==> src/rtl/cache_write_buffer_pkg.sv <==
// Shared widths and drain FSM encoding for the cache write buffer.
// Imported by the buffer top; sizes default the top's parameters.
package cache_write_buffer_pkg;

  localparam int MEM_ADDR_SIZE = 32;
  localparam int WORD_SIZE_BIT = 32;
  localparam int WBUF_DEPTH    = 4;

  typedef enum logic {
    WB_IDLE  = 1'b0,
    WB_WRITE = 1'b1
  } wb_state_t;

endpackage

==> src/rtl/cache_write_buffer_cam_match.sv <==
// Word-address CAM over the buffer slots; reports youngest match.
// Ports: valid/addrs per slot, probe address, tail -> hit, index.
module wbuf_cam_match #(
  parameter int DEPTH  = 4,
  parameter int ADDR_W = 32
) (
  input  logic [DEPTH-1:0]             valid,
  input  logic [DEPTH-1:0][ADDR_W-1:0] addrs,
  input  logic [ADDR_W-1:0]            probe,
  input  logic [$clog2(DEPTH)-1:0]     tail,
  output logic                         hit,
  output logic [$clog2(DEPTH)-1:0]     index
);

  localparam int PW = $clog2(DEPTH);

  logic [PW-1:0] idx;

  // Walk oldest (tail) to youngest (tail-1); the last match wins.
  always_comb begin
    hit   = 1'b0;
    index = '0;
    idx   = '0;
    for (int k = DEPTH; k >= 1; k--) begin
      idx = tail - PW'(k);
      if (valid[idx] &&
          addrs[idx][ADDR_W-1:2] == probe[ADDR_W-1:2]) begin
        hit   = 1'b1;
        index = idx;
      end
    end
  end

endmodule

==> src/rtl/cache_write_buffer.sv <==
// FIFO write buffer between D-cache and memory, with read forwarding.
// Ports: clock/reset; push_*/full from cache; lookup_* probe and
// buffer_hit/lookup_data; mem_write/mem_addr/mem_data/mem_ack drain
// handshake; empty/count status. Macro WBUF_COALESCE_EN enables
// in-place merging of pushes that hit a buffered word.
module cache_write_buffer
  import cache_write_buffer_pkg::*;
#(
  parameter int DEPTH  = WBUF_DEPTH,
  parameter int ADDR_W = MEM_ADDR_SIZE,
  parameter int DATA_W = WORD_SIZE_BIT
) (
  input  logic                     clock,
  input  logic                     reset,
  input  logic                     push_en,
  input  logic [ADDR_W-1:0]        push_addr,
  input  logic [DATA_W-1:0]        push_data,
  output logic                     full,
  input  logic                     lookup_en,
  input  logic [ADDR_W-1:0]        lookup_addr,
  output logic                     buffer_hit,
  output logic [DATA_W-1:0]        lookup_data,
  output logic                     mem_write,
  output logic [ADDR_W-1:0]        mem_addr,
  output logic [DATA_W-1:0]        mem_data,
  input  logic                     mem_ack,
  output logic                     empty,
  output logic [$clog2(DEPTH):0]   count
);

  localparam int PW = $clog2(DEPTH);
  localparam int CW = PW + 1;

  logic [DEPTH-1:0]             valid_q;
  logic [DEPTH-1:0][ADDR_W-1:0] addr_q;
  logic [DEPTH-1:0][DATA_W-1:0] data_q;
  logic [PW-1:0]                head_q;
  logic [PW-1:0]                tail_q;
  logic [CW-1:0]                count_q;
  wb_state_t                    state_q;
  wb_state_t                    state_d;

  logic          pop;
  logic          push_ok;
  logic          coal;
  logic [PW-1:0] co_idx;
  logic          lk_hit;
  logic [PW-1:0] lk_idx;

  assign count     = count_q;
  assign full      = count_q == CW'(DEPTH);
  assign empty     = count_q == '0;
  assign mem_write = state_q == WB_WRITE;
  assign pop       = mem_write && mem_ack;
  assign mem_addr  = mem_write ? addr_q[head_q] : '0;
  assign mem_data  = mem_write ? data_q[head_q] : '0;

  wbuf_cam_match #(.DEPTH(DEPTH), .ADDR_W(ADDR_W)) u_lookup (
    .valid (valid_q),
    .addrs (addr_q),
    .probe (lookup_addr),
    .tail  (tail_q),
    .hit   (lk_hit),
    .index (lk_idx)
  );

  assign buffer_hit  = lookup_en && lk_hit;
  assign lookup_data = buffer_hit ? data_q[lk_idx] : '0;

`ifdef WBUF_COALESCE_EN
  logic [DEPTH-1:0] co_valid;
  logic             co_hit;

  // The head is already on the bus while draining; never merge into it.
  always_comb begin
    co_valid = valid_q;
    if (mem_write) co_valid[head_q] = 1'b0;
  end

  wbuf_cam_match #(.DEPTH(DEPTH), .ADDR_W(ADDR_W)) u_coal (
    .valid (co_valid),
    .addrs (addr_q),
    .probe (push_addr),
    .tail  (tail_q),
    .hit   (co_hit),
    .index (co_idx)
  );

  assign coal    = push_en && co_hit;
  assign push_ok = push_en && !co_hit && !full;
`else
  assign coal    = 1'b0;
  assign co_idx  = '0;
  assign push_ok = push_en && !full;
`endif

  always_comb begin
    state_d = state_q;
    unique case (state_q)
      WB_IDLE:  if (!empty) state_d = WB_WRITE;
      WB_WRITE: if (mem_ack)
                  state_d = (count_q > CW'(1)) ? WB_WRITE : WB_IDLE;
      default:  state_d = WB_IDLE;
    endcase
  end

  // Push and pop never touch the same slot: pop implies count>=1,
  // and a push is refused when the ring is full (tail==head).
  always_ff @(posedge clock) begin
    if (reset) begin
      valid_q <= '0;
      addr_q  <= '0;
      data_q  <= '0;
      head_q  <= '0;
      tail_q  <= '0;
      count_q <= '0;
      state_q <= WB_IDLE;
    end else begin
      state_q <= state_d;
      if (push_ok) begin
        addr_q[tail_q]  <= push_addr;
        data_q[tail_q]  <= push_data;
        valid_q[tail_q] <= 1'b1;
        tail_q          <= tail_q + 1'b1;
      end
      if (coal) data_q[co_idx] <= push_data;
      if (pop) begin
        valid_q[head_q] <= 1'b0;
        head_q          <= head_q + 1'b1;
      end
      count_q <= count_q + CW'(push_ok) - CW'(pop);
    end
  end

endmodule

==> config.mk <==
export PLATFORM = asap7
export DESIGN_NAME = cache_write_buffer
export DESIGN_NICKNAME = d
export VERILOG_FILES = /design/src/rtl/cache_write_buffer_pkg.sv /design/src/rtl/cache_write_buffer_cam_match.sv /design/src/rtl/cache_write_buffer.sv
export SDC_FILE = /design/constraint.sdc
export NUM_CORES = 1
export LEC_CHECK = 0
export BUFFER_PORTS_ARGS = -buffer_cell BUFx2_ASAP7_75t_R
export CORE_MARGIN = 1
export CORE_UTILIZATION = 30
export CORNER = BC
export DETAILED_ROUTE_END_ITERATION = 10
export HOLD_SLACK_MARGIN = 15.0
export PLACE_DENSITY = 0.47
export SYNTH_ARGS = -nofsm -noshare
export SYNTH_HDL_FRONTEND = slang
export SYNTH_SLANG_ARGS = --single-unit
==> constraint.sdc <==
# times in ps, capacitances in fF
create_clock -name clock -period 430 [get_ports clock]
set_input_delay 21.5 -clock clock [delete_from_list [all_inputs] [get_ports clock]]
set_output_delay 21.5 -clock clock [all_outputs]
set_load 1 [all_outputs]
==> summary.md, run 1 <==
| Metric | Value |
|---|---|
| Post-Route WL | `11.1 mm` |
| Adder-cell share of the synthesized area | `0.000603` |
| Sequential Power Share | `0.246` |
| Clock period minus worst slack | `518 ps` |
| Pwr/cell area | `13,700 nW/um^2` |
| Crit path largest cell delay | `60 ps` |
| Clk sink count | `268` |
| Max-slew violations | `36` |
| Core box area | `1120 um^2` |
| Failing checks | `slew limit, setup timing` |
| Most common cell after layout, fill and taps aside | `BUFx2` |
| Area growth, synth to finish | `19.9%` |
| Diode count | `0` |
| Gr ovfl total | `0` |
| Dpl ws | `-15.5 ps` |
| Yosys cell types | `42` |
| Via Count | `30,729` |
| Status | `finished, violations left` |
| Post-synthesis xor/xnor area fraction | `0.0332` |
| Drt pass-1 iters | `4` |
| FMAX | `1930 MHz` |
| RSZ-0062 raised after global routing | `yes` |
| Slowest cell on crit path | `DFFHQNx3` |
| Int Pwr | `3460 uW` |
| CP Capture Type | `primary output` |
| Num ports | `204` |
| Vias in the first global route | `27,069` |
| Gr usage total | `0.101` |
| Syn_area_per_cell | `0.118 um^2` |
| H-tree depth | `1` |
| Least-Margin Pin Slew | `334 ps` |
| DRT antenna net count | `0` |
| Die X | `35.6 um` |
| Share of layout cells above drive strength 1 | `0.507` |
| Post-synthesis compound-gate area fraction | `0.413` |
| Setup violators final | `33` |
| Worst skew pair latency | `73 ps` |
| Clock power share | `0.181` |
| P_leak | `0.276 uW` |
| Crit-path max FO | `17` |
| Final hold violation count | `0` |
| Critical Path RT | `409 ps` |
| HPWL Detailed | `7.78 mm` |
| M4 Wirelength | `912 um` |
| Syn Std Cell Area | `338 um^2` |
| Ys async rst share | `0` |
| Die Footprint | `1270 um^2` |
| Top FF cell, synth | `DFFHQNx1` |
| Placed Area | `362 um^2` |
| Post-route cell area | `406 um^2` |
| Total CTS buffers | `19` |
| Hold WC Path Type | `input port to flip-flop` |
| Synth Warn # | `1` |
| MaxCap Viol Count | `0` |
| Global-route wire length before repair | `16.0 mm` |
| Detail Route M3 WL | `5.39 mm` |
| Cell row count | `124` |
| Cell count after synthesis | `2,860` |
| Peak supply drop | `3.97 mV` |
| Final setup skew | `6.58 ps` |
| Final net count | `3,497` |
| Crit Path Class | `flip-flop to primary output` |
| Final Worst Setup Slack | `-88.2 ps` |
| Initial core utilization | `0.301` |
| Syn_nets | `2,962` |
| Seq/Total Area, Yosys | `0.231` |
| Routed vias/inst | `8.26` |
| Max_slew headroom | `-0.0431` |
| Combinational group share of total power | `0.572` |
| DRC viols | `0` |
| Startpoint types | `flip-flop` |
| Psw | `2110 uW` |
| Most frequent cells in the layout | `558 x BUFx2, 483 x NAND2x1, 462 x OA211x2, 265 x DFFHQNx1, 240 x INVx1` |
| CTS tree | `built` |
| Final worst-path cycle share | `1.21` |
| Initial DRC Count | `758` |
| CP arrival | `497 ps` |
| Setup_tns | `-2705 ps` |
| Max Root-Sink Buffers | `3` |
| Root Driver | `BUFx8` |
| Synth Register Bits | `268` |
| Drt wl/cell | `2.97 um` |
| Wl on M2 | `4.47 mm` |
| RePlAce Congestion | `0.635` |
| CP Cell Sequence | `BUFx6f -> BUFx12f -> AND2x2 -> AO21x2 -> AO22x1 -> OR5x1 -> OR4x1 -> OR3x1 -> OA33x2 -> OR5x1 -> AND3x4 -> BUFx6f -> AO221x1 -> OA211x2 -> BUFx2` |
| Sw Share | `0.379` |
| Top Metal Used | `M5` |
| Pin count of the biggest net entering global routing | `122` |
| Post-synthesis simple-gate area fraction | `0.226` |
| Chip height | `35.6 um` |
| Reg clk slew, reported paths | `17 ps` |
| Largest family of logic cells by synthesized area | `compound AO/OA/AOI/OAI gates` |
| Port Buffers | `201` |
==> synth_stat cells, types with 13 or more instances <==
cell type  count  area, um^2
AO32x1        17        1.98
AOI211x1      78        13.6
AOI21x1       28        3.27
AO21x1       156        13.6
OA21x2       116        11.8
AO211x2       13        3.03
AO22x1        18        2.36
XNOR2x2       60        9.62
AO221x1      133        19.4
OAI21x1       29        3.38
AOI22x1       39        5.69
AND3x1        21        1.84
OR2x2         25        2.19
INVx1        244        10.7
DFFHQNx1     268        78.1
OR4x1         15        1.53
OA211x2      462        53.9
NAND2x1      485        42.4
AND4x1        15        1.53
AND2x2       151        13.2
BUFx2        264        19.2
NOR2x1        55        4.81
OAI22x1       26        3.79
OR3x1         52        4.55
BUFx3         17        1.49
==> stage by stage <==
| stage | instances | util | total power (uW) | hold slack, ps |
|---|---|---|---|---|
| 2_1_floorplan | 2860 | - | 3770 | 32.6 |
| 3_3_place_gp | 3291 | 0.322 | 4350 | 40.9 |
| 3_5_place_dp | 3291 | 0.322 | 4370 | 41.4 |
| 4_1_cts | 3718 | 0.361 | 5530 | 15.1 |
| 5_1_grt | 3719 | 0.361 | 5730 | 16.2 |
| 6_report | 3719 | 0.361 | 5580 | 17.6 |
==> final cells by class <==
class,count,area [um^2]
Clock buffer,29,8.78
Clock inverter,5,1.24
Fill cell,5526,717
Inverter,246,10.9
Multi-Input combinational cell,2059,229
Sequential cell,268,78.2
Tap cell,311,9.07
Timing Repair Buffer,800,68.2
Timing Repair inverter,1,0.117
==> repair_timing <==
action | in CTS | in global routing
setup buffers | 12 | 1
hold buffers | 369 | 0
pin swaps | 14 | 10
gates cloned | 12 | 0
gates resized for setup | 99 | 13
hold endpoints to repair | 267 | 0
endpoints found under the setup margin | 33 | 33
==> sequential cells by signal, indices dropped and copies added, names as in the netlist <==
signal,cells
addr_q,128
data_q,128
valid_q,4
count,3
head_q,2
tail_q,2
mem_write,1
==> critical path, delay by kind of cell, from the launching register on <==
family	cells	cell delay, ps
DFF	1	60
buffers and inverters	4	69
AOI/OAI and AO/OA	5	122
and+or+nand+nor	6	163
==> power by group through the flow <==
stage | clock, uW | combinational (uW) | sequential [uW]
floorplan | 0 | 2410 | 1360
global placement | 0 | 2950 | 1400
detailed placement | 0 | 2970 | 1400
CTS | 1020 | 3140 | 1380
global route | 1050 | 3300 | 1390
finish | 1010 | 3190 | 1370
==> layer usage <==
layer | track usage | vias up
M1 | - | 11442
M2 | 0.242 | 17238
M3 | 0.207 | 1825
M4 | 0.0198 | 224
M5 | 0.0172 | 0
M6 | 0 | 0
M7 | 0 | -
==> kinds of logic after synthesis <==
kind of cell / count (synthesis)
flops: 268
buf+inv: 534
compound gates: 1137
fa+ha+maj: 1
xor+xnor: 70
simple gates: 850
==> path summary, 6_finish.rpt <==
| kind | startpoint | end | cells past startpoint | slack (ps) |
|---|---|---|---|---|
| worst max-delay path | tail_q[0] | lookup_data[17] | 15 | -88 |
| worst min-delay path | push_addr[16] | addr_q[16] | 6 | 18 |
| worst max register to register | count[1] | data_q[33] | 9 | 91 |
| worst min register to register | valid_q[3] | valid_q[3] | 1 | 48 |
(Power assumes the default switching activity.)
==> run 2: changes to the inputs <==
--- a/config.mk
+++ b/config.mk
@@ -9,6 +9,7 @@
 export CORE_MARGIN = 1
 export CORE_UTILIZATION = 30
 export CORNER = BC
+export CTS_BUF_LIST = BUFx4_ASAP7_75t_R BUFx8_ASAP7_75t_R BUFx16f_ASAP7_75t_R
 export DETAILED_ROUTE_END_ITERATION = 10
 export HOLD_SLACK_MARGIN = 15.0
 export PLACE_DENSITY = 0.47
==> run 2 against run 1 <==
Against the previous run:
- the flow still finishes with violations (slew limit, setup timing)
- wire length is essentially flat
- critical path depth grew 2
- clock skew grew 0.46 ps
- sequential power is essentially flat
- final cell count shrank 0.11%
- critical endpoint is now lookup_data[9]
- highest routed layer unchanged
==> summary.md, run 2 (synthesis gave the netlist of run 1 again) <==
| Metric | Value |
|---|---|
| Int Pwr | `3380 uW` |
| Least-Margin Pin Slew | `361 ps` |
| Pin count of the biggest net entering global routing | `122` |
| CP arrival | `496 ps` |
| Hold depth | `6` |
| Crit path largest cell delay | `57 ps` |
| Clk sink count | `268` |
| CP Capture Type | `primary output` |
| Drt pass-1 iters | `5` |
| Port Buffers | `201` |
| Clock power share | `0.169` |
| Max_slew headroom | `-0.128` |
| Max-slew violations | `46` |
| Cell row count | `124` |
| Die Footprint | `1270 um^2` |
| Psw | `2110 uW` |
| H-tree depth | `1` |
| Final hold violation count | `0` |
| Crit Path Class | `flip-flop to primary output` |
| Area growth, synth to finish | `19.5%` |
| Worst Hold Path EP | `addr_q[114]` |
| Most common cell after layout, fill and taps aside | `BUFx2` |
| Slowest cell on crit path | `DFFHQNx3` |
| Final worst-path cycle share | `1.20` |
| RR Endpoint | `data_q[35]` |
| Setup_tns | `-2709 ps` |
| Diode count | `0` |
| Largest registers | `addr_q (128), data_q (128), valid_q (4)` |
| Die X | `35.6 um` |
| MaxCap Viol Count | `0` |
| Final Worst Setup Slack | `-87.6 ps` |
| RePlAce Congestion | `0.635` |
| Reg clk slew, reported paths | `17 ps` |
| Worst reg2reg setup slack | `89 ps` |
| Num ports | `204` |
| Gr usage total | `0.101` |
| Clock period minus worst slack | `518 ps` |
| DRC viols | `0` |
| Final setup skew | `7.04 ps` |
| Sequential Power Share | `0.250` |
| Sw Share | `0.385` |
| Chip height | `35.6 um` |
| Core box area | `1120 um^2` |
| FMAX | `1930 MHz` |
| Setup violators final | `33` |
| Status | `finished, violations left` |
| Hold Path Origin | `push_addr[18]` |
| Dpl ws | `-15.5 ps` |
| Total CTS buffers | `19` |
| Share of layout cells above drive strength 1 | `0.507` |
| Initial core utilization | `0.301` |
| Gr ovfl total | `0` |
| Failing checks | `slew limit, setup timing` |
| Post-layout util | `0.360` |
| Initial DRC Count | `822` |
| Via Count | `30,956` |
| Reg2reg start | `count[1]` |
| Final net count | `3,493` |
| CP Cell Sequence | `BUFx6f -> INVx8 -> BUFx12f -> BUFx3 -> AO21x2 -> AO32x1 -> AOI211x1 -> AND5x1 -> AND4x2 -> BUFx3 -> NAND2x1 -> OR3x1 -> AND3x4 -> BUFx6f -> AO221x1 -> OA211x2 -> BUFx2` |
| Root Driver | `BUFx8` |
| Critical Path RT | `409 ps` |
| Routed vias/inst | `8.33` |
| DRT antenna net count | `0` |
| HPWL Detailed | `7.78 mm` |
| CTS tree | `built` |
| Post-route cell area | `404 um^2` |
| Max Root-Sink Buffers | `3` |
| Worst skew pair latency | `73 ps` |
| Global-route wire length before repair | `16.1 mm` |
| Hold WC Path Type | `input port to flip-flop` |
| Peak supply drop | `3.91 mV` |
| Crit-path max FO | `12` |
| P_leak | `0.274 uW` |
| Vias in the first global route | `27,085` |
| Pwr/cell area | `13,600 nW/um^2` |
| Hold Slack | `20.3 ps` |
| Placed Area | `362 um^2` |
| Most frequent cells in the layout | `556 x BUFx2, 483 x NAND2x1, 462 x OA211x2, 265 x DFFHQNx1, 240 x INVx1` |
| Combinational group share of total power | `0.581` |
| RSZ-0062 raised after global routing | `yes` |
| Drt wl/cell | `2.98 um` |
| Startpoint types | `flip-flop` |
| Post-Route WL | `11.1 mm` |
| Depth of the most critical reg-to-reg path | `9` |
## run 2: cell types whose count changed in the layout (fill, tap and decap cells not counted), sizes merged
cell and change:
BUF -7, INV +3
## run 2: through the flow
stage	instances	power [uW]
floorplan	2860	3770
global placement	3291	4350
detailed placement	3291	4370
CTS	3714	5440
global route	3715	5650
finish	3715	5490
## run 2: worst max path at each step
stage / from / end / slack [ps] / cells past startpoint
4_1_cts: tail_q[0] / lookup_data[22] / -86 / 16
2_1_floorplan: tail_q[0] / lookup_data[24] / 34 / 15
6_report: tail_q[0] / lookup_data[9] / -88 / 17
3_3_place_gp: tail_q[0] / lookup_data[0] / -16 / 15
5_1_grt: tail_q[0] / lookup_data[9] / -102 / 15
3_5_place_dp: tail_q[0] / lookup_data[18] / -15 / 15
## run 2: final cells by class
class                           instances  area [um^2]
Fill cell                            5520          718
Multi-Input combinational cell       2059          229
Timing Repair inverter                  1        0.117
Clock inverter                          8         1.41
Inverter                              246         10.9
Clock buffer                           26         7.61
Tap cell                              311         9.07
Sequential cell                       268         78.2
Timing Repair Buffer                  796         67.9
## run 2: what timing repair did
action	CTS	global route
endpoints found under the hold margin	267	3
setup buffers	12	0
setup endpoints to repair	33	33
resized for setup	99	12
hold buffers	365	1
cloned	12	0
pin swaps	14	8
## run 2: worst max-delay path: cells and delay by family (launching register included)
family	cells	cell delay, ps
compound gates	5	112
buf+inv	7	109
flops	1	57
simple gates	5	129
## run 2: power by group through the flow
stage               Clock (uW)  Combinational [uW]  Sequential (uW)
floorplan                    0                2410             1360
global placement             0                2950             1400
detailed placement           0                2970             1400
CTS                        935                3130             1380
global route               965                3300             1390
finish                     926                3190             1370
## run 2: routing by layer
metal / vias to the layer above / GRT usage / wire [um]
M6: 0 / 0 / 0
M5: 0 / 0.0173 / 290
M1: 11434 / - / -
M4: 225 / 0.0199 / 929
M3: 1945 / 0.207 / 5360
M2: 17352 / 0.242 / 4490
M7: - / 0 / 0
